This run uses the IHP SG13G2 PDK with a modified .lib file. The gates' delay, capacitance and power values were changed, so the results differ from those of the original IHP SG13G2. The other PDK files (.lef, .gds, wire RC) are unchanged.

$ cat src/rtl/sv_status_pkg.sv
// Shared status encoding and defaults for the job sequencer and its status flags.
package sv_status_pkg;

    localparam int LEN_W_DEFAULT = 8;

    typedef enum logic [1:0] {
        IDLE  = 2'b00,
        BUSY  = 2'b01,
        DONE  = 2'b10,
        ERROR = 2'b11
    } status_t;

    function automatic logic [1:0] onehot2(input logic idx);
        return idx ? 2'b10 : 2'b01;
    endfunction

endpackage

$ cat src/rtl/sv_rr_arb2.sv
// Two-requester round-robin arbiter: on contention the requester that did not own last wins.
module sv_rr_arb2 (
    input  logic [1:0] req,
    input  logic       last_owner,
    output logic       win
);

    always_comb begin
        win = 1'b0;
        case (req)
            2'b01:   win = 1'b0;
            2'b10:   win = 1'b1;
            2'b11:   win = ~last_owner;
            default: win = 1'b0;
        endcase
    end

endmodule

$ cat src/rtl/sv_job_sequencer.sv
// Job sequencer: grants one of two requesters, runs a latched-length BUSY phase, then DONE or ERROR.
module sv_job_sequencer
    import sv_status_pkg::*;
#(
    parameter int LEN_W = LEN_W_DEFAULT
) (
    input  logic             clk,
    input  logic             rst,
    input  logic [1:0]       req,
    input  logic [LEN_W-1:0] len0,
    input  logic [LEN_W-1:0] len1,
    input  logic             fault,
    input  logic             clr_err,
    output logic [1:0]       state_out,
    output logic [1:0]       gnt,
    output logic             owner,
    output logic             done
);

    localparam logic [LEN_W-1:0] CNT_ONE = LEN_W'(1);

    status_t          state_q, state_d;
    logic [1:0]       gnt_q, gnt_d;
    logic             owner_q, owner_d;
    logic             done_q, done_d;
    logic [LEN_W-1:0] cnt_q, cnt_d;
    logic             last_q, last_d;
    logic             win;
    logic [LEN_W-1:0] len_win;

    sv_rr_arb2 u_arb (
        .req        (req),
        .last_owner (last_q),
        .win        (win)
    );

    assign len_win = win ? len1 : len0;

    always_comb begin
        state_d = state_q;
        gnt_d   = gnt_q;
        owner_d = owner_q;
        done_d  = 1'b0;
        cnt_d   = cnt_q;
        last_d  = last_q;
        case (state_q)
            IDLE: begin
                if (req != 2'b00) begin
                    state_d = BUSY;
                    gnt_d   = onehot2(win);
                    owner_d = win;
                    // A zero length still runs one BUSY cycle.
                    cnt_d   = (len_win == '0) ? '0 : len_win - CNT_ONE;
                end
            end
            BUSY: begin
                if (fault) begin
                    state_d = ERROR;
                    gnt_d   = 2'b00;
                    last_d  = owner_q;
                end else if (cnt_q == '0) begin
                    state_d = DONE;
                    done_d  = 1'b1;
                end else begin
                    cnt_d = cnt_q - CNT_ONE;
                end
            end
            DONE: begin
                state_d = IDLE;
                gnt_d   = 2'b00;
                last_d  = owner_q;
            end
            ERROR: begin
                if (clr_err) begin
                    state_d = IDLE;
                end
            end
            default: begin
                state_d = IDLE;
                gnt_d   = 2'b00;
            end
        endcase
    end

    always_ff @(posedge clk) begin
        if (!rst) begin
            state_q <= IDLE;
            gnt_q   <= 2'b00;
            owner_q <= 1'b0;
            done_q  <= 1'b0;
            cnt_q   <= '0;
            last_q  <= 1'b1;
        end else begin
            state_q <= state_d;
            gnt_q   <= gnt_d;
            owner_q <= owner_d;
            done_q  <= done_d;
            cnt_q   <= cnt_d;
            last_q  <= last_d;
        end
    end

    assign state_out = state_q;
    assign gnt       = gnt_q;
    assign owner     = owner_q;
    assign done      = done_q;

endmodule

$ cat config.mk
export PLATFORM = ihp-sg13g2
export DESIGN_NAME = sv_job_sequencer
export DESIGN_NICKNAME = d
export VERILOG_FILES = /design/src/rtl/sv_status_pkg.sv /design/src/rtl/sv_rr_arb2.sv /design/src/rtl/sv_job_sequencer.sv
export SDC_FILE = /design/constraint.sdc
export NUM_CORES = 1
export LEC_CHECK = 0
export ABC_AREA = 0
export BUFFER_PORTS_ARGS = -buffer_cell sg13g2_buf_4
export CAP_MARGIN = 10
export CORE_MARGIN = 22
export CORE_UTILIZATION = 50
export CTS_CLUSTER_SIZE = 8
export DETAILED_ROUTE_END_ITERATION = 10
export GPL_TIMING_DRIVEN = 0
export LIB_FILES = /design/modified/sg13g2_stdcell_typ_1p20V_25C.lib
export PLACE_DENSITY_LB_ADDON = 0.3
export SYNTH_ARGS = -nofsm -noshare
export SYNTH_HDL_FRONTEND = slang
export SYNTH_HIERARCHICAL = 1
export SYNTH_SLANG_ARGS = --single-unit
$ cat constraint.sdc
create_clock -name clk -period 1.5 [get_ports clk]
set_input_delay 0.075 -clock clk [delete_from_list [all_inputs] [get_ports clk]]
set_output_delay 0.075 -clock clk [all_outputs]
set_load 0.1 [all_outputs]
$ cat ihp-sg13g2_excerpts/config.mk
# Excerpt of ihp-sg13g2/config.mk
# A value set with ?= is a default, which the design's own settings replace.
export DONT_USE_CELLS += \
sg13g2_lgcp_1 \
sg13g2_sighold \
sg13g2_slgcp_1 \
sg13g2_dfrbp_2
export MIN_ROUTING_LAYER    ?= Metal2
export MAX_ROUTING_LAYER    ?= Metal5
$ cat ihp-sg13g2_excerpts/tech.lef
# Excerpt of ihp-sg13g2/lef/sg13g2_tech.lef
LAYER Metal2
  TYPE ROUTING ;
  DIRECTION VERTICAL ;
  PITCH 0.48 ;
  WIDTH 0.20 ;
END Metal2
LAYER Metal3
  TYPE ROUTING ;
  DIRECTION HORIZONTAL ;
  PITCH 0.42 ;
  WIDTH 0.20 ;
END Metal3
LAYER Metal4
  TYPE ROUTING ;
  DIRECTION VERTICAL ;
  PITCH 0.48 ;
  WIDTH 0.20 ;
END Metal4
LAYER Metal5
  TYPE ROUTING ;
  DIRECTION HORIZONTAL ;
  PITCH 0.42 ;
  WIDTH 0.20 ;
END Metal5
# Excerpt of ihp-sg13g2/lef/sg13g2_stdcell.lef
SITE CoreSite
  CLASS CORE ;
  SIZE 0.48 BY 3.78 ;
END CoreSite
$ cat ihp-sg13g2_excerpts/setRC.tcl
# Excerpt of ihp-sg13g2/setRC.tcl
# kohm/um and pF/um, for estimates until the routed wires are extracted.
set_layer_rc -layer Metal2 -resistance 2.53519E-03 -capacitance 1.69121E-04
set_layer_rc -layer Metal3 -resistance 1.54329E-03 -capacitance 1.82832E-04
set_layer_rc -layer Metal4 -resistance 6.31424E-04 -capacitance 1.66454E-04
set_layer_rc -layer Metal5 -resistance 6.84051E-04 -capacitance 8.57431E-05
set_wire_rc -signal -resistance 2.07259E-03 -capacitance 1.73072E-04
set_wire_rc -clock -resistance 2.48603E-03 -capacitance 1.44812E-04
$ cat ihp-sg13g2_excerpts/modified/cells.lib
/* modified .lib: these are not the original PDK's values */
/* An excerpt, not the whole library; the values are the modified ones that the flow read. It holds,
   for a selection of cell families, the type with the most total area after synthesis (run 1). It
   also covers part of the worst setup path after layout (run 1). Some of that path's arcs have
   their delay table, with only the index points near the path's slews and loads. Of an arc's
   conditions, only those that set its delay on the path are kept. The other tables are samples, cut
   to their first index points. Other cells, attributes and tables are omitted. */
/* /design/modified/sg13g2_stdcell_typ_1p20V_25C.lib (modified) */
library (sg13g2_stdcell_typ_1p20V_25C) {
  delay_model : table_lookup;
  capacitive_load_unit (1,pf);
  leakage_power_unit : "1pW";
  time_unit : "1ns";
  voltage_unit : "1V";
  nom_voltage : 1.2;
  power_lut_template (POWER_7x7ds1) {
    variable_1 : input_transition_time;
    variable_2 : total_output_net_capacitance;
  }
  lu_table_template (TIMING_DELAY_7x7ds1) {
    variable_1 : input_net_transition;
    variable_2 : total_output_net_capacitance;
  }
  power_lut_template (passive_POWER_7x1ds1) {
    variable_1 : input_transition_time;
  }
  cell (sg13g2_a21oi_1) {
    area : 9.072;
    cell_leakage_power : 49.2251;
    pin (Y) {
      direction : "output";
      function : "!((A1*A2)+B1)";
      max_capacitance : 0.3;
      timing () {
        related_pin : "A2";
        timing_sense : negative_unate;
        timing_type : combinational;
        cell_fall (TIMING_DELAY_7x7ds1) {
          index_1 ("0.0966, 0.174, 0.3294");
          index_2 ("0.001, 0.0234, 0.039");
          values ( \
            "0.110238, 0.266886, 0.364988", \
            "0.139013, 0.316043, 0.418094", \
            "0.179035, 0.397111, 0.511016" \
          );
        }
      }
      internal_power () {
        related_pin : "B1";
        rise_power (POWER_7x7ds1) {
          index_1 ("0.0186, 0.0966, 0.174");
          index_2 ("0.001, 0.0234, 0.039");
          values ( \
            "0.0039686, 0.00476042, 0.00468738", \
            "0.00386341, 0.00432002, 0.00440501", \
            "0.00413593, 0.00418455, 0.00428985" \
          );
        }
      }
    }
    pin (A1) {
      direction : "input";
      capacitance : 0.00403865;
    }
    pin (A2) {
      direction : "input";
      capacitance : 0.00408632;
    }
    pin (B1) {
      direction : "input";
      capacitance : 0.00385691;
    }
  }
  cell (sg13g2_a221oi_1) {
    area : 14.5152;
    pin (Y) {
      direction : "output";
      function : "!((A1*A2)+(B1*B2)+C1)";
      max_capacitance : 0.3;
      timing () {
        related_pin : "B2";
        timing_sense : negative_unate;
        timing_type : combinational;
        when : "(A1 * !A2 * B1 * !C1)";
        cell_rise (TIMING_DELAY_7x7ds1) {
          index_1 ("0.0186, 0.0966");
          index_2 ("0.001, 0.0234, 0.039");
          values ( \
            "0.163151, 0.466488, 0.675113", \
            "0.207126, 0.513137, 0.722268" \
          );
        }
      }
    }
    pin (A1) {
      direction : "input";
      capacitance : 0.00397518;
    }
    pin (A2) {
      direction : "input";
      capacitance : 0.00402331;
    }
    pin (B1) {
      direction : "input";
      capacitance : 0.00391887;
    }
    pin (B2) {
      direction : "input";
      capacitance : 0.00404759;
    }
    pin (C1) {
      direction : "input";
      capacitance : 0.00382691;
    }
  }
  cell (sg13g2_and4_1) {
    area : 14.5152;
    cell_leakage_power : 130.642;
    pin (X) {
      direction : "output";
      function : "(A*B*C*D)";
      max_capacitance : 0.3;
      timing () {
        related_pin : "A";
        timing_sense : positive_unate;
        timing_type : combinational;
        cell_rise (TIMING_DELAY_7x7ds1) {
          index_1 ("0.0186, 0.0966, 0.174");
          index_2 ("0.001, 0.0234, 0.039");
          values ( \
            "0.119472, 0.206483, 0.254329", \
            "0.151053, 0.238784, 0.286545", \
            "0.176846, 0.26554, 0.313619" \
          );
        }
      }
    }
    pin (A) {
      direction : "input";
      capacitance : 0.00218019;
    }
    pin (B) {
      direction : "input";
      capacitance : 0.00229613;
    }
    pin (C) {
      direction : "input";
      capacitance : 0.00229189;
    }
    pin (D) {
      direction : "input";
      capacitance : 0.00229922;
    }
  }
  cell (sg13g2_buf_1) {
    area : 7.2576;
    cell_leakage_power : 84.9441;
    pin (X) {
      direction : "output";
      function : "A";
      max_capacitance : 0.3;
    }
    pin (A) {
      direction : "input";
      capacitance : 0.0024671;
    }
  }
  cell (sg13g2_buf_2) {
    area : 9.072;
    pin (X) {
      direction : "output";
      function : "A";
      max_capacitance : 0.6;
      timing () {
        related_pin : "A";
        timing_sense : positive_unate;
        timing_type : combinational;
        cell_rise (TIMING_DELAY_7x7ds1) {
          index_1 ("0.0186, 0.0966");
          index_2 ("0.001, 0.0468, 0.078");
          values ( \
            "0.0465367, 0.104748, 0.141073", \
            "0.077612, 0.13672, 0.173005" \
          );
        }
      }
    }
    pin (A) {
      direction : "input";
      capacitance : 0.00285499;
    }
  }
  cell (sg13g2_dfrbpq_1) {
    area : 48.9888;
    cell_leakage_power : 245.048;
    pin (Q) {
      direction : "output";
      function : "IQ";
      max_capacitance : 0.3;
    }
    pin (CLK) {
      direction : "input";
      capacitance : 0.00390525;
      internal_power () {
        rise_power (passive_POWER_7x1ds1) {
          index_1 ("0.0186, 0.0966, 0.174");
          values ( \
            "0.0148027, 0.0142851, 0.0143204" \
          );
        }
      }
    }
    pin (D) {
      direction : "input";
      capacitance : 0.00200166;
    }
    pin (RESET_B) {
      direction : "input";
      capacitance : 0.00717219;
    }
    ff (IQ,IQN) {
      clear : "RESET_B'";
      clocked_on : "CLK";
      next_state : "D";
    }
  }
  cell (sg13g2_dfrbpq_2) {
    area : 50.8032;
    pin (Q) {
      direction : "output";
      function : "IQ";
      max_capacitance : 0.6;
      timing () {
        related_pin : "CLK";
        timing_sense : non_unate;
        timing_type : rising_edge;
        cell_fall (TIMING_DELAY_7x7ds1) {
          index_1 ("0.0186, 0.0966");
          index_2 ("0.001, 0.0468");
          values ( \
            "0.175136, 0.240627", \
            "0.214592, 0.280008" \
          );
        }
      }
    }
    pin (CLK) {
      direction : "input";
      capacitance : 0.00391847;
    }
    pin (D) {
      direction : "input";
      capacitance : 0.00200682;
    }
    pin (RESET_B) {
      direction : "input";
      capacitance : 0.00723432;
    }
    ff (IQ,IQN) {
      clear : "RESET_B'";
      clocked_on : "CLK";
      next_state : "D";
    }
  }
  cell (sg13g2_inv_1) {
    area : 5.4432;
    cell_leakage_power : 35.2818;
    pin (Y) {
      direction : "output";
      function : "!(A)";
      max_capacitance : 0.3;
      timing () {
        related_pin : "A";
        timing_sense : negative_unate;
        timing_type : combinational;
        cell_rise (TIMING_DELAY_7x7ds1) {
          index_1 ("0.0186, 0.0966");
          index_2 ("0.001, 0.0234");
          values ( \
            "0.0195365, 0.0806521", \
            "0.0378417, 0.12101" \
          );
        }
      }
    }
    pin (A) {
      direction : "input";
      capacitance : 0.00275275;
    }
  }
  cell (sg13g2_mux2_1) {
    area : 18.144;
    cell_leakage_power : 194.608;
    pin (X) {
      direction : "output";
      function : "(!S*A0)+(S*A1)";
      max_capacitance : 0.3;
      timing () {
        related_pin : "A0";
        timing_sense : positive_unate;
        timing_type : combinational;
        cell_rise (TIMING_DELAY_7x7ds1) {
          index_1 ("0.0186, 0.0966");
          index_2 ("0.001, 0.0234");
          values ( \
            "0.0972031, 0.184091", \
            "0.140898, 0.228195" \
          );
        }
      }
      internal_power () {
        related_pin : "S";
        rise_power (POWER_7x7ds1) {
          index_1 ("0.0186, 0.0966");
          index_2 ("0.001, 0.0234");
          values ( \
            "0.0118906, 0.0123892", \
            "0.0117709, 0.0122442" \
          );
        }
      }
    }
    pin (A0) {
      direction : "input";
      capacitance : 0.00258591;
    }
    pin (A1) {
      direction : "input";
      capacitance : 0.00268269;
    }
    pin (S) {
      direction : "input";
      capacitance : 0.00469679;
    }
  }
  cell (sg13g2_nand2b_1) {
    area : 9.072;
    cell_leakage_power : 73.3123;
    pin (Y) {
      direction : "output";
      function : "!(!A_N*B)";
      max_capacitance : 0.3;
      timing () {
        related_pin : "A_N";
        timing_sense : positive_unate;
        timing_type : combinational;
        cell_fall (TIMING_DELAY_7x7ds1) {
          index_1 ("0.0186, 0.0966");
          index_2 ("0.001, 0.0234, 0.039");
          values ( \
            "0.0613973, 0.155512, 0.21831", \
            "0.0929609, 0.187657, 0.250606" \
          );
        }
      }
    }
    pin (A_N) {
      direction : "input";
      capacitance : 0.00221976;
    }
    pin (B) {
      direction : "input";
      capacitance : 0.00299512;
    }
  }
  cell (sg13g2_nor2b_2) {
    area : 12.7008;
    pin (Y) {
      direction : "output";
      function : "!(A+!B_N)";
      max_capacitance : 0.6;
      timing () {
        related_pin : "B_N";
        timing_sense : positive_unate;
        timing_type : combinational;
        cell_rise (TIMING_DELAY_7x7ds1) {
          index_1 ("0.0186, 0.0966");
          index_2 ("0.001, 0.0468");
          values ( \
            "0.10998, 0.299575", \
            "0.163218, 0.352978" \
          );
        }
      }
    }
    pin (A) {
      direction : "input";
      capacitance : 0.00708956;
    }
    pin (B_N) {
      direction : "input";
      capacitance : 0.00335059;
    }
  }
  cell (sg13g2_nor3_1) {
    area : 9.072;
    cell_leakage_power : 44.6895;
    pin (Y) {
      direction : "output";
      function : "!(A+B+C)";
      max_capacitance : 0.3;
    }
    pin (A) {
      direction : "input";
      capacitance : 0.00376372;
    }
    pin (B) {
      direction : "input";
      capacitance : 0.00377783;
    }
    pin (C) {
      direction : "input";
      capacitance : 0.00362345;
    }
  }
  cell (sg13g2_o21ai_1) {
    area : 9.072;
    cell_leakage_power : 94.98;
    pin (Y) {
      direction : "output";
      function : "!((A1+A2)*B1)";
      max_capacitance : 0.3;
      timing () {
        related_pin : "A1";
        timing_sense : negative_unate;
        timing_type : combinational;
        cell_rise (TIMING_DELAY_7x7ds1) {
          index_1 ("0.0186, 0.0966");
          index_2 ("0.001, 0.0234");
          values ( \
            "0.0862255, 0.288479", \
            "0.122999, 0.330281" \
          );
        }
      }
    }
    pin (A1) {
      direction : "input";
      capacitance : 0.00310183;
    }
    pin (A2) {
      direction : "input";
      capacitance : 0.00307335;
    }
    pin (B1) {
      direction : "input";
      capacitance : 0.00295286;
    }
  }
  cell (sg13g2_or4_1) {
    area : 14.5152;
    cell_leakage_power : 89.3585;
    pin (X) {
      direction : "output";
      function : "(A+B+C+D)";
      max_capacitance : 0.3;
      timing () {
        related_pin : "A";
        timing_sense : positive_unate;
        timing_type : combinational;
        cell_rise (TIMING_DELAY_7x7ds1) {
          index_1 ("0.0186, 0.0966, 0.174");
          index_2 ("0.001, 0.0234");
          values ( \
            "0.063497, 0.12896", \
            "0.103992, 0.169311", \
            "0.131975, 0.198455" \
          );
        }
      }
    }
    pin (A) {
      direction : "input";
      capacitance : 0.00248434;
    }
    pin (B) {
      direction : "input";
      capacitance : 0.00239726;
    }
    pin (C) {
      direction : "input";
      capacitance : 0.00236581;
    }
    pin (D) {
      direction : "input";
      capacitance : 0.002287;
    }
  }
  cell (sg13g2_tiehi) {
    area : 7.2576;
    cell_leakage_power : 45.8722;
    pin (L_HI) {
      direction : "output";
      function : "1";
    }
  }
  cell (sg13g2_xor2_1) {
    area : 14.5152;
    cell_leakage_power : 97.953;
    pin (X) {
      direction : "output";
      function : "(A^B)";
      max_capacitance : 0.3;
      timing () {
        related_pin : "A";
        timing_sense : non_unate;
        timing_type : combinational;
        cell_rise (TIMING_DELAY_7x7ds1) {
          index_1 ("0.0186, 0.0966, 0.174");
          index_2 ("0.001, 0.0234");
          values ( \
            "0.0775186, 0.25168", \
            "0.115288, 0.295372", \
            "0.138402, 0.332152" \
          );
        }
      }
    }
    pin (A) {
      direction : "input";
      capacitance : 0.00815828;
    }
    pin (B) {
      direction : "input";
      capacitance : 0.00729257;
    }
  }
}
# results with the modified .lib
# Word-level counts from Yosys, hierarchy flattened
# Cells that the tools add are included.
# W data, S select, Z words.
dict set report classes {
  add_sub_neg 2
  n_eq_ne 11
  mux 19
  n_bitwise 3
  reduce_logical 13
}
# cell n
set op_table {}
lappend op_table {{$mux W8} 5}
lappend op_table {{$logic_not A8 Y1} 2}
lappend op_table {{$pmux W8 S2} 1}
lappend op_table {{$sub A8 B1 Y8 const B} 2}
lappend op_table {{$mux W2} 7}
lappend op_table {{$ne A2 B2 Y1 const B} 5}
lappend op_table {{$eq A2 B2 Y1 const B} 4}
lappend op_table {{$pmux W2 S4} 1}
lappend op_table {{$pmux W2 S3} 1}
lappend op_table {{$reduce_and A3 Y1} 2}
lappend op_table {{$reduce_bool A2 Y1} 3}
lappend op_table {{$pmux W1 S2} 2}
lappend op_table {{$reduce_and A2 Y1} 2}
lappend op_table {{$reduce_and A4 Y1} 1}
lappend op_table {{$ne A3 B3 Y1 const B} 1}
lappend op_table {{$not A1 Y1} 3}
lappend op_table {{$reduce_bool A3 Y1} 1}
lappend op_table {{$reduce_or A3 Y1} 1}
lappend op_table {{$eq A2 B1 Y1 const B} 1}
lappend op_table {{$logic_not A2 Y1} 1}
lappend op_table {{$mux W1} 2}
dict set report word_totals {
  ff_bits 15
  output_inout_bits 6
  elab_cells 54
}

# Logic depth before layout (Yosys ltp)
# Gate-level depths: netlist (run 1).
dict set report logic_depth {
  ltp_word 7
  depth_mapped 9
  depth_no_buf 7
}

# Cells and area by module
# Netlist (run 1), hierarchy kept.
# mod instances cells_per_inst area_per_inst_um2
set by_module_without_submodules {}
lappend by_module_without_submodules {sv_job_sequencer 1 152 2140.8}
lappend by_module_without_submodules {sv_rr_arb2 1 2 25.4}

# Least setup slack after synthesis (run 1)
# Ideal clock, no wire load.
dict set report synth_path {
  kind {reg2reg}
  start {reg state_q[0] (netlist: state_out[0])}
  end {reg cnt_q[1]}
  setup_time_ns 0.144
  t_arrival_ns 1.558
  t_required_ns 1.356
  setup_slack_ns -0.202
  path_stages_with_launch 6
  cell_sequence {dfrbpq_1 > nand2b_2 > nor4_2 > nor3_1 > a22oi_1 > a21oi_1}
}
dict set report synth_between {
  elab_chain_len 3
  elab_cells_between_ends 8
}
# element line_no
set synth_rtl {}
lappend synth_rtl {{start: declaration} sv_job_sequencer.sv:22} ;# status_t state_q, state_d;
lappend synth_rtl {{start signal: assignment} sv_job_sequencer.sv:94} ;# state_q <= state_d;
lappend synth_rtl {{$eq A2 B1 Y1 or $logic_not A2 Y1 (tied branches)} sv_job_sequencer.sv:46} ;# case (state_q)
lappend synth_rtl {{$ne A2 B2 Y1 (no source line) or $reduce_bool A2 Y1 (tied branches)} n/a}
lappend synth_rtl {{$reduce_and A4 Y1 (no source line)} n/a}
lappend synth_rtl {{end signal: assignment} sv_job_sequencer.sv:98} ;# cnt_q <= cnt_d;
lappend synth_rtl {{end: declaration} sv_job_sequencer.sv:26} ;# logic [LEN_W-1:0] cnt_q, cnt_d;
# Parallel ways exist; a longest one is shown, timed or not.
# A chain may end at the register's enable or synchronous reset.

# Final worst setup path (run 1)
dict set report layout_path {
  start {reg last_q}
  end {reg cnt_q[6]}
}
dict set report layout_between {
  elab_chain_len 7
  elab_cells_between_ends 8
}
# element line_no
set layout_rtl {}
lappend layout_rtl {{start: declaration} sv_job_sequencer.sv:27} ;# logic last_q, last_d;
lappend layout_rtl {{start signal: assignment} sv_job_sequencer.sv:99} ;# last_q <= last_d;
lappend layout_rtl {{$not A1 Y1 *} sv_rr_arb2.sv:13} ;# 2'b11: win = ~last_owner;
lappend layout_rtl {{$pmux W1 S2 *} sv_rr_arb2.sv:10} ;# case (req)
lappend layout_rtl {{net win} sv_job_sequencer.sv:28} ;# logic win;
lappend layout_rtl {{$mux W8 *} sv_job_sequencer.sv:37} ;# assign len_win = win ? len1 : len0;
lappend layout_rtl {{$sub A8 B1 Y8 or $logic_not A8 Y1 (tied branches)} sv_job_sequencer.sv:53} ;# cnt_d = (len_win == '0) ? '0 : len_win - CNT_ONE;
lappend layout_rtl {{$mux W8 *} sv_job_sequencer.sv:53}
lappend layout_rtl {{$mux W8 *} sv_job_sequencer.sv:48} ;# if (req != 2'b00) begin
lappend layout_rtl {{$pmux W8 S2 *} sv_job_sequencer.sv:46}
# The timed path passes the listed nets; every way through them passes the cells marked *. The select of a mux whose other input is x is not followed.

# Use of the excerpt's cells after synthesis (run 1)
# cell_type n total_area_um2
set synth_cells_by_type {}
lappend synth_cells_by_type {dfrbpq_1 15 734.8}
lappend synth_cells_by_type {mux2_1 9 163.3}
lappend synth_cells_by_type {a21oi_1 13 117.9}
lappend synth_cells_by_type {nor3_1 13 117.9}
lappend synth_cells_by_type {o21ai_1 13 117.9}
lappend synth_cells_by_type {xor2_1 6 87.1}
lappend synth_cells_by_type {nand2b_1 8 72.6}
lappend synth_cells_by_type {buf_1 6 43.5}
lappend synth_cells_by_type {a221oi_1 2 29.0}
lappend synth_cells_by_type {and4_1 2 29.0}
lappend synth_cells_by_type {or4_1 2 29.0}
lappend synth_cells_by_type {inv_1 3 16.3}
lappend synth_cells_by_type {buf_2 1 9.1}
lappend synth_cells_by_type {tiehi 1 7.3}
lappend synth_cells_by_type {{types not in the excerpt (18)} 60 591.3}
lappend synth_cells_by_type {{all cells} 154 2166.2}

# Slew, load and delay along the final worst setup path (run 1)
# Extracted parasitics: loads include the wires, and delays are computed at the effective capacitance, not at the whole load.
dict set report layout_path_start {
  kind {reg2reg}
  launch_clock_arrival_ns 0.1594
}
# cell_type arc edge_in_out wire_delay_in_ns input_transition_ns fanout load_cap_pF cell_delay_ns t_out_ns
set layout_path_arcs {}
lappend layout_path_arcs {dfrbpq_2 CLK->Q rise->fall 0.0000 0.0524 2 0.0137 0.2104 0.3698}
lappend layout_path_arcs {a21oi_2 A1->Y fall->rise 0.0001 0.0359 1 0.0050 0.0913 0.4612}
lappend layout_path_arcs {buf_2 A->X rise->rise 0.0000 0.0704 6 0.0253 0.0982 0.5594}
lappend layout_path_arcs {nor2b_2 B_N->Y rise->rise 0.0003 0.0516 1 0.0057 0.1520 0.7118}
lappend layout_path_arcs {a22oi_1 A2->Y rise->fall 0.0000 0.0588 1 0.0041 0.1180 0.8298}
lappend layout_path_arcs {buf_2 A->X fall->fall 0.0000 0.1550 4 0.0189 0.1164 0.9463}
lappend layout_path_arcs {nand2b_1 A_N->Y fall->fall 0.0003 0.0369 2 0.0098 0.1058 1.0524}
lappend layout_path_arcs {a221oi_1 B2->Y fall->rise 0.0001 0.0699 1 0.0059 0.2591 1.3115}
lappend layout_path_arcs {a21oi_1 A2->Y rise->fall 0.0001 0.2149 1 0.0024 0.1612 1.4728}
dict set report layout_capture {
  t_arrival_ns 1.4728
  t_required_ns 1.5211
  setup_slack_ns 0.0483
}

# results with the modified .lib
==> results.py, run 1 <==
metrics = {
    "sta": {
        "fin_crit_ps": 1450,
        "rsz0062_at_grt": "yes",
        "drv_fanout": 0,
        "slew_viol_final": 0,
        "worst_slew_pin_slew_ps": 393,
        "clock_skew_ps": 7.59,
        "setup_viol": 0,
        "slew_headroom_pct": 84.3,
        "maxClockFrequency_ghz": 0.689,
        "final-hold-violation-count": 0,
        "min_period_over_period_pct": 96.8,
    },
    "pwr": {
        "netSwitchingFraction_pct": 26.2,
        "internal-power_mw": 1.30,
        "seq_power_share_pct": 49.7,
        "clockPowerShare_pct": 15.2,
        "power_density_nw_per_um2": 600,
        "fin_total_pwr_mw": 1.77,
        "switchingPower_uw": 463,
        "ir_drop_mv": 4.65,
        "combPwrFrac_pct": 35.1,
        "p_leak_nw": 72.6,
    },
    "route": {
        "vias": 1299,
        "route.final.wire_length_um": 4820,
        "via_per_inst": 5.88,
        "wl_per_cell_um": 21.8,
        "ant_nets": 0,
        "drc_errors": 0,
        "dr.pass1.iters": 4,
        "first_iter_violations": 76,
    },
    "setup_path": {
        "crit_path_end": "cnt_q[6]$_SDFFE_PN0P_",
        "slowest_stage": "a221oi_1",
        "timing.rr.start": "last_q$_SDFFE_PN1P_",
        "cp_max_fo": 6,
        "start_kind": "flip-flop",
        "startpoint": "last_q$_SDFFE_PN1P_",
        "reg2reg_slack_ps": 50,
        "arrival_ps": 1470,
        "cpMostUsedCell": "buf_2",
        "critPathRequiredTime_ps": 1520,
        "end_kind": "flip-flop",
        "slowest_delay_ps": 260,
        "crit_chain": "a21oi_2 -> buf_2 -> nor2b_2 -> a22oi_1 -> buf_2 -> nand2b_1 -> a221oi_1 -> a21oi_1",
        "r2r_end": "cnt_q[6]$_SDFFE_PN0P_",
        "reg2regPathDepth": 8,
        "worstSetupPathType": "reg -> reg",
    },
    "yosys": {
        "yosysSeqAreaShare_pct": 33.9,
        "synth_xor_area_share_pct": 4.02,
        "synth_comb_area_leader": "simple AND/OR/NAND/NOR gates",
        "synth-simple-area-share_pct": 34.1,
        "yosys_warnings": 4,
        "yosysUniqueCellTypes": 32,
        "syn_area_um2": 2170,
        "synth_compound_area_share_pct": 16.1,
        "ys_ff_latch": 15,
        "muxShareOfSynthArea_pct": 7.54,
        "postSynthAreaPerCell_um2": 14.1,
        "syn_inst": 154,
    },
    "global_route": {
        "grt_max_degree": 9,
        "antenna_found_initial": 0,
        "first_global_vias": 1315,
        "grt_pass1_wl_um": 7800,
        "grt_usage_pct": 5.76,
        "grt-ovfl-total": 0,
    },
    "floorplanning": {
        "die_w_um": 110,
        "tap_cells": 0,
        "pin_count": 28,
        "start_util_pct": 51.6,
        "core_area_um2": 4190,
        "rows": 17,
        "die_h_um": 110,
        "die_area_um2": 12100,
    },
    "job": {
        "maxCapViolations": 0,
    },
    "clock_tree": {
        "clk_pin_slew_ps": 50,
        "cts.sinks": 15,
        "ctsHoldBuffers": 0,
        "cts_inserted_buffers": 5,
        "clock_path_buffers": 2,
        "cts_root_buffer": "buf_2",
        "tritoncts": "done",
        "cts_max_level": 2,
        "clk_latency_ps": 160,
    },
    "layout": {
        "mostFrequentLayoutCell": "buf_4",
        "num_antenna_cells": 0,
        "final_cells": 221,
        "layout_common_cells": "buf_4, buf_1, nor2_1, tiehi, o21ai_1",
        "drive_above_1_share_pct": 28.5,
        "finalNetCount": 242,
        "syn2layout_area_growth_pct": 35.9,
    },
    "place": {
        "hpwl_um": 3760,
        "gp_congestion": 0.557,
        "io_buffer_count": 27,
        "numPlacedInstances": 203,
    },
    "worst_hold_path": {
        "hold_class": "in -> reg",
    },
    "outcome": {
        "status": "complete, no violations",
    },
}
[cell usage after synthesis (all sizes together)]
cell type | number | area share, %
a21o | 2 | 1.2
a21oi | 14 | 6.1
a221oi | 2 | 1.3
a22oi | 4 | 2.0
and2 | 3 | 1.3
and4 | 2 | 1.3
buf | 7 | 2.4
dfrbpq | 15 | 34
inv | 5 | 1.6
mux2 | 9 | 7.5
nand2 | 6 | 2.0
nand2b | 9 | 4.0
nand3 | 4 | 1.7
nand3b | 2 | 1.2
nand4 | 2 | 1.0
nor2 | 17 | 5.9
nor2b | 5 | 2.1
nor3 | 13 | 5.4
nor4 | 8 | 5.0
o21ai | 13 | 5.4
or3 | 3 | 1.8
or4 | 2 | 1.3
tiehi | 1 | 0.34
xor2 | 6 | 4.0
[cell type report]
type	instances	area, um^2
plain buffers	7	54.4
inverters	5	34.5
flip-flops and latches	15	744
clock buffers	8	74.4
tie cells	15	109
repair buffers	45	546
fillers	197	1250
multi-input cells	126	1380
[metal layers]
layer   vias to the layer above  track usage (%)  routed length (um)
Metal1                      682                -                   -
Metal2                      574             14.5                2500
Metal3                       43             9.03                2120
Metal4                        0            0.240                 206
Metal5                        -                0                   0
[power by group through the flow]
stage                     logic (mW)  registers (mW)  clock network, mW
after global routing           0.663           0.886              0.289
after global placement         0.538           0.880                  0
after detailed placement       0.563           0.882                  0
after CTS                      0.589           0.874              0.274
after floorplan                0.359           0.924                  0
final                          0.620           0.879              0.268
[how the worst min path moves through the flow]
stage / start / endpoint / slack (ps) / cells after the start
2_1_floorplan: rst / last_q$_SDFFE_PN1P_ / 150 / 1
3_3_place_gp: rst / last_q$_SDFFE_PN1P_ / 250 / 2
3_5_place_dp: rst / cnt_q[2]$_SDFFE_PN0P_ / 290 / 3
4_1_cts: rst / cnt_q[2]$_SDFFE_PN0P_ / 120 / 3
5_1_grt: rst / cnt_q[2]$_SDFFE_PN0P_ / 120 / 3
6_report: rst / cnt_q[2]$_SDFFE_PN0P_ / 120 / 3
[state kept, by name, indices dropped and copies added (netlist names)]
name,count
gnt,2
cnt_q,8
last_q,1
state_out,2
done,1
owner,1
[repair_timing]
item,in CTS,in global routing
endpoints found under the setup margin,7,10
resized for setup,8,11
pin swaps,2,10
endpoints found under the hold margin,0,0
setup buffers,4,6
[cells by family after synthesis]
logic type | Yosys count
and+or+nand+nor | 76
AOI/OAI and AO/OA | 35
DFF | 15
buffers and inverters | 12
muxes | 9
xor gates and xnor gates | 6
other | 1
[through the flow]
| step | setup WS, ps | TNS (ps) | util, % | hold slack, ps | instance area [um^2] |
|---|---|---|---|---|---|
| 3_3_place_gp | -156 | -780 | 63.5 | 253 | 2660 |
| 5_1_grt | -81.4 | -157 | 70.2 | 123 | 2940 |
| 6_report | 48.3 | 0 | 70.2 | 124 | 2940 |
| 3_5_place_dp | -141 | -648 | 64.9 | 291 | 2720 |
| 4_1_cts | 3.82 | 0 | 68.3 | 117 | 2870 |
| 2_1_floorplan | -36.8 | -115 | - | 153 | 2270 |
[critical path: cells and delay by family, from the launching register on]
family                 cells  cell delay [ps]
AND/OR/NAND/NOR            2              260
buffers and inverters      2              220
flip-flops                 1              210
AO/OA/AOI/OAI              4              630
(Power assumes the default switching activity.)
==> run 2, diff against run 1 <==
- ABC_AREA: 0 -> 1
# results with the modified .lib
==> run 2 against run 1 <==
Effect of this change: via count increased by 1.6%; worst hold slack about the same; clock skew decreased by 2.2 ps; critical path type unchanged; critical endpoint is now cnt_q[5]$_SDFFE_PN0P_; highest routed layer is now Metal5; non-clock buffer count unchanged; utilization decreased by 0.93 points; count of clock-buffer cells in the layout decreased by 2; die area increased by 6.2%; first-iteration DRC count increased by 5.3%.
==> results.py, run 2 <==
metrics = {
    "outcome": {
        "status": "complete, no violations",
    },
    "sta": {
        "whs_ps": 124,
        "worst_slew_pin_slew_ps": 293,
        "slew_headroom_pct": 88.3,
        "min_period_over_period_pct": 96.2,
        "fin_crit_ps": 1440,
        "maxClockFrequency_ghz": 0.693,
        "drv_fanout": 0,
        "clock_skew_ps": 5.37,
        "final-hold-violation-count": 0,
        "slew_viol_final": 0,
        "setup_viol": 0,
    },
    "place": {
        "dpl-instance-area_um2": 2920,
        "gp_congestion": 0.553,
        "io_buffer_count": 27,
        "hpwl_um": 3540,
    },
    "layout": {
        "mostFrequentLayoutCell": "nand2_1",
        "layout_common_cells": "nand2_1, inv_1, buf_4, nand2_2, buf_1",
        "utilization_pct": 69.3,
        "max_flop_register": "cnt_q",
        "syn2layout_area_growth_pct": 35.2,
        "num_antenna_cells": 0,
        "largest_register_ffs": 8,
        "final_area_um2": 3240,
        "finalNetCount": 309,
        "drive_above_1_share_pct": 27.6,
    },
    "setup_path": {
        "end_kind": "flip-flop",
        "cp_max_fo": 8,
        "arrival_ps": 1490,
        "slowest_stage": "dfrbpq_2",
        "worstSetupPathType": "reg -> reg",
        "start_kind": "flip-flop",
        "cpMostUsedCell": "nand2_2",
        "critPathRequiredTime_ps": 1550,
        "crit_chain": "nand2_2 -> nand2_2 -> inv_4 -> buf_16 -> inv_16 -> buf_16 -> buf_1 -> o21ai_1 -> nand4_1 -> buf_1 -> nand2_2 -> nand2_2 -> buf_8 -> nand2_2 -> nand2_2 -> nand2_1 -> inv_1",
        "slowest_delay_ps": 210,
        "critical_path_buf_inv_count": 8,
        "crit_family": "buffers and inverters",
    },
    "clock_tree": {
        "tritoncts": "done",
        "cts_root_buffer": "buf_2",
        "cts.sinks": 15,
        "cts_inserted_buffers": 5,
        "clk_latency_ps": 160,
        "ctsHoldBuffers": 0,
        "clk_pin_slew_ps": 50,
        "clock_path_buffers": 2,
        "cts_max_level": 2,
    },
    "pwr": {
        "ir_drop_mv": 6.76,
        "p_leak_nw": 78.4,
        "fin_total_pwr_mw": 1.77,
        "power_density_nw_per_um2": 547,
    },
    "floorplanning": {
        "core_area_um2": 4670,
        "start_util_pct": 51.2,
        "die_h_um": 113,
        "pin_count": 28,
        "rows": 18,
        "die_area_um2": 12800,
        "die_w_um": 113,
        "tap_cells": 0,
    },
    "global_route": {
        "grt-ovfl-total": 0,
        "grt_pass1_wl_um": 7440,
        "grt_usage_pct": 5.31,
        "grt_max_degree": 9,
        "first_global_vias": 1315,
        "antenna_found_initial": 0,
    },
    "route": {
        "wl_per_cell_um": 16.3,
        "vias": 1320,
        "first_iter_violations": 80,
        "dr.pass1.iters": 4,
        "via_per_inst": 4.62,
        "ant_nets": 0,
        "drc_errors": 0,
        "route.final.wire_length_um": 4670,
    },
    "yosys": {
        "syn_inst": 217,
        "synth.most_common_cell": "nand2_1",
        "yosysUniqueCellTypes": 22,
        "synth_top_area_share_pct": 30.7,
        "yosys_warnings": 4,
        "synth_area_leader_cell": "dfrbpq_1",
        "ys.flop_type": "dfrbpq_1",
        "yosysSeqAreaShare_pct": 30.7,
        "postSynthAreaPerCell_um2": 11.0,
        "syn_area_um2": 2390,
        "synthTopCellsByCount": "nand2_1, inv_1, nand3_1, nand2b_1, dfrbpq_1",
        "yosys-top-cells-area": "dfrbpq_1, nand2_1, inv_1, nand3_1, nand2b_1",
        "ys_ff_latch": 15,
    },
    "worst_hold_path": {
        "hold_class": "in -> reg",
    },
    "job": {
        "maxCapViolations": 0,
    },
}
## run 2: cell families after synthesis
family	after synthesis	synth area share, %
and+or+nand+nor	130	45.3
buffers and inverters	57	17.1
DFF	15	30.7
AOI/OAI and AO/OA	10	4.09
xor gates and xnor gates	4	2.43
other	1	0.303
## run 2: cell type report
type                            count  area (um^2)
Fill cell                         254         1440
Multi-Input combinational cell    144         1300
Sequential cell                    15          740
Timing Repair Buffer               50          659
Inverter                           54          347
Tie cell                           15          109
Clock buffer                        6         59.9
Buffer                              2         21.8
## run 2: worst paths after layout
check                         from                     to  slack (ps)  depth (start not counted)
max reg2reg    last_q$_SDFFE_PN1P_  cnt_q[5]$_SDFFE_PN0P_          60                         17
min                            rst  cnt_q[3]$_SDFFE_PN0P_         120                          5
min reg2reg  cnt_q[7]$_SDFFE_PN0P_        done$_SDFF_PP0_         350                          3
max            last_q$_SDFFE_PN1P_  cnt_q[5]$_SDFFE_PN0P_          60                         17
## run 2: report_power, final
group	internal, mW	switching, mW
sequential	0.830	0.0274
combinational	0.337	0.326
clock	0.131	0.117
## run 2: stage by stage
step                      setup TNS [ps]  std cells  worst slack (ps)
after floorplan                        0        231              40.5
after global placement                 0        258               112
after detailed placement           -2450        262              -322
after CTS                              0        271              6.54
after global routing                -135        286             -30.7
final                                  0        286              57.0
## run 2: layer usage
metal   vias up  wire length (um)  share of wire, %  GRT usage [%]
Metal2      525              2730                58           14.6
Metal4        2               107               2.3              0
Metal3       21              1830                39           7.61
Metal5        -                10              0.21              0
Metal1      772                 -                 -              -
## run 2: worst reg2reg max path, stage by stage (launching register included)
cell	delay, ps
dfrbpq_2	210
nand2_2	30
nand2_2	50
inv_4	50
buf_16	70
inv_16	20
buf_16	50
buf_1	90
o21ai_1	170
nand4_1	180
buf_1	100
nand2_2	30
nand2_2	50
buf_8	80
nand2_2	40
nand2_2	50
nand2_1	30
inv_1	30
## run 2: repair_timing
item / in CTS / in global routing
setup buffers: 3 / 16
resized for setup: 6 / 23
endpoints found under the setup margin: 8 / 8
pin swaps: 0 / 4
==> run 3, diff against run 2 <==
- ABC_AREA: 1 -> 0
- CORE_MARGIN: 22 -> default
- GPL_ROUTABILITY_DRIVEN: default -> 0
# results with the modified .lib
==> run 3 against run 2 <==
Effect of this change: maximum frequency down 0.42%; sequential share of layout area up 2.2 points; non-clock buffer count up 1; total power up 0.88%; worst hold slack worse by 1.9 ps; critical endpoint unchanged; largest power group unchanged; highest routed layer is now Metal4.
==> results.py, run 3 (same netlist as run 1, synthesis figures left out) <==
metrics = {
    "outcome": {
        "status": "complete, no violations",
    },
    "layout": {
        "nFillCells": 203,
        "utilization_pct": 70.5,
        "drive_above_1_share_pct": 27.9,
        "max_flop_register": "cnt_q",
        "finalNetCount": 243,
        "syn2layout_area_growth_pct": 36.4,
        "final_cells": 222,
        "num_antenna_cells": 0,
        "final_area_um2": 2960,
        "mostFrequentLayoutCell": "buf_4",
        "layout_common_cells": "buf_4, buf_1, tiehi, nor2_1, o21ai_1",
        "largest_register_ffs": 8,
    },
    "global_route": {
        "grt-ovfl-total": 0,
        "grt_max_degree": 9,
        "grt_usage_pct": 6.48,
        "antenna_found_initial": 0,
        "first_global_vias": 1249,
        "grt_pass1_wl_um": 7390,
    },
    "sta": {
        "slew_viol_final": 0,
        "setup_viol": 0,
        "fin_tns_setup_ps": 0,
        "whs_ps": 122,
        "maxClockFrequency_ghz": 0.690,
        "timing.final.ws_setup_ps": 50.9,
        "rsz0062_at_grt": "yes",
        "drv_fanout": 0,
        "min_period_over_period_pct": 96.6,
        "final-hold-violation-count": 0,
        "worst_slew_pin_slew_ps": 316,
        "fin_crit_ps": 1450,
        "slew_headroom_pct": 87.4,
        "clock_skew_ps": 5.41,
    },
    "clock_tree": {
        "cts.sinks": 15,
        "clk_pin_slew_ps": 50,
        "cts_root_buffer": "buf_2",
        "cts_inserted_buffers": 5,
        "clock_path_buffers": 2,
        "cts_max_level": 2,
        "tritoncts": "done",
        "clk_latency_ps": 160,
    },
    "pwr": {
        "fin_total_pwr_mw": 1.78,
        "power_density_nw_per_um2": 604,
        "ir_drop_mv": 11.6,
        "p_leak_nw": 70.2,
    },
    "worst_hold_path": {
        "hold_class": "in -> reg",
    },
    "route": {
        "vias": 1357,
        "dr.pass1.iters": 4,
        "first_iter_violations": 77,
        "via_per_inst": 6.11,
        "route.final.wire_length_um": 4900,
        "wl_per_cell_um": 22.1,
        "drc_errors": 0,
        "ant_nets": 0,
    },
    "floorplanning": {
        "die_h_um": 101,
        "die_w_um": 101,
        "pin_count": 28,
        "die_area_um2": 10200,
        "rows": 17,
        "start_util_pct": 51.6,
        "core_area_um2": 4190,
        "tap_cells": 0,
    },
    "setup_path": {
        "arrival_ps": 1470,
        "cp_max_fo": 6,
        "critPathRequiredTime_ps": 1520,
        "end_kind": "flip-flop",
        "worstSetupPathType": "reg -> reg",
        "start_kind": "flip-flop",
    },
    "place": {
        "dpl-instance-area_um2": 2720,
        "hpwl_um": 3690,
        "io_buffer_count": 27,
        "numPlacedInstances": 203,
        "pre_cts_slack_ps": -133,
    },
    "job": {
        "maxCapViolations": 0,
    },
}
==> run 3: power by group <==
group	total, mW	switching, mW	internal [mW]
registers	0.879	0.0467	0.832
clock network	0.270	0.118	0.153
logic	0.635	0.314	0.321
==> run 3: timing repair <==
item,4_1_cts,5_1_grt
endpoints found under the hold margin,0,0
hold buffers,0,0
gates resized for setup,7,12
pin swaps,2,8
setup buffers,3,8
setup endpoints to repair,8,10
==> run 3: path summary, 6_finish.rpt <==
kind	depth (start not counted)	start	slack [ps]	to
worst min register to register	2	gnt[1]$_SDFFE_PN0P_	370	gnt[1]$_SDFFE_PN0P_
worst max register to register	8	last_q$_SDFFE_PN1P_	50	cnt_q[5]$_SDFFE_PN0P_
worst max-delay path	8	last_q$_SDFFE_PN1P_	50	cnt_q[5]$_SDFFE_PN0P_
worst min-delay path	3	rst	120	cnt_q[2]$_SDFFE_PN0P_
==> run 3: final cells by class <==
class                      instances  area (um^2)  share of cell area, %
timing repair buffer              46          548                   18.5
clock buffer                       8         74.4                   2.52
tie                               15          109                   3.68
buffer                             7         59.9                   2.03
inverter                           5         34.5                   1.17
sequential                        15          740                   25.0
multi-input combinational        126         1390                   47.0
==> run 3: critical path, stage by stage, from the launching register on <==
cell	delay [ps]
dfrbpq_2	210
a21oi_2	120
buf_4	110
nor2b_2	140
a22oi_1	150
buf_2	110
nor3_1	140
o21ai_1	160
a21oi_1	160
==> run 3: layer usage <==
layer	global-route usage [%]	wire [um]
Metal5	0	0
Metal4	0	251
Metal3	9.51	2100
Metal2	17.5	2550
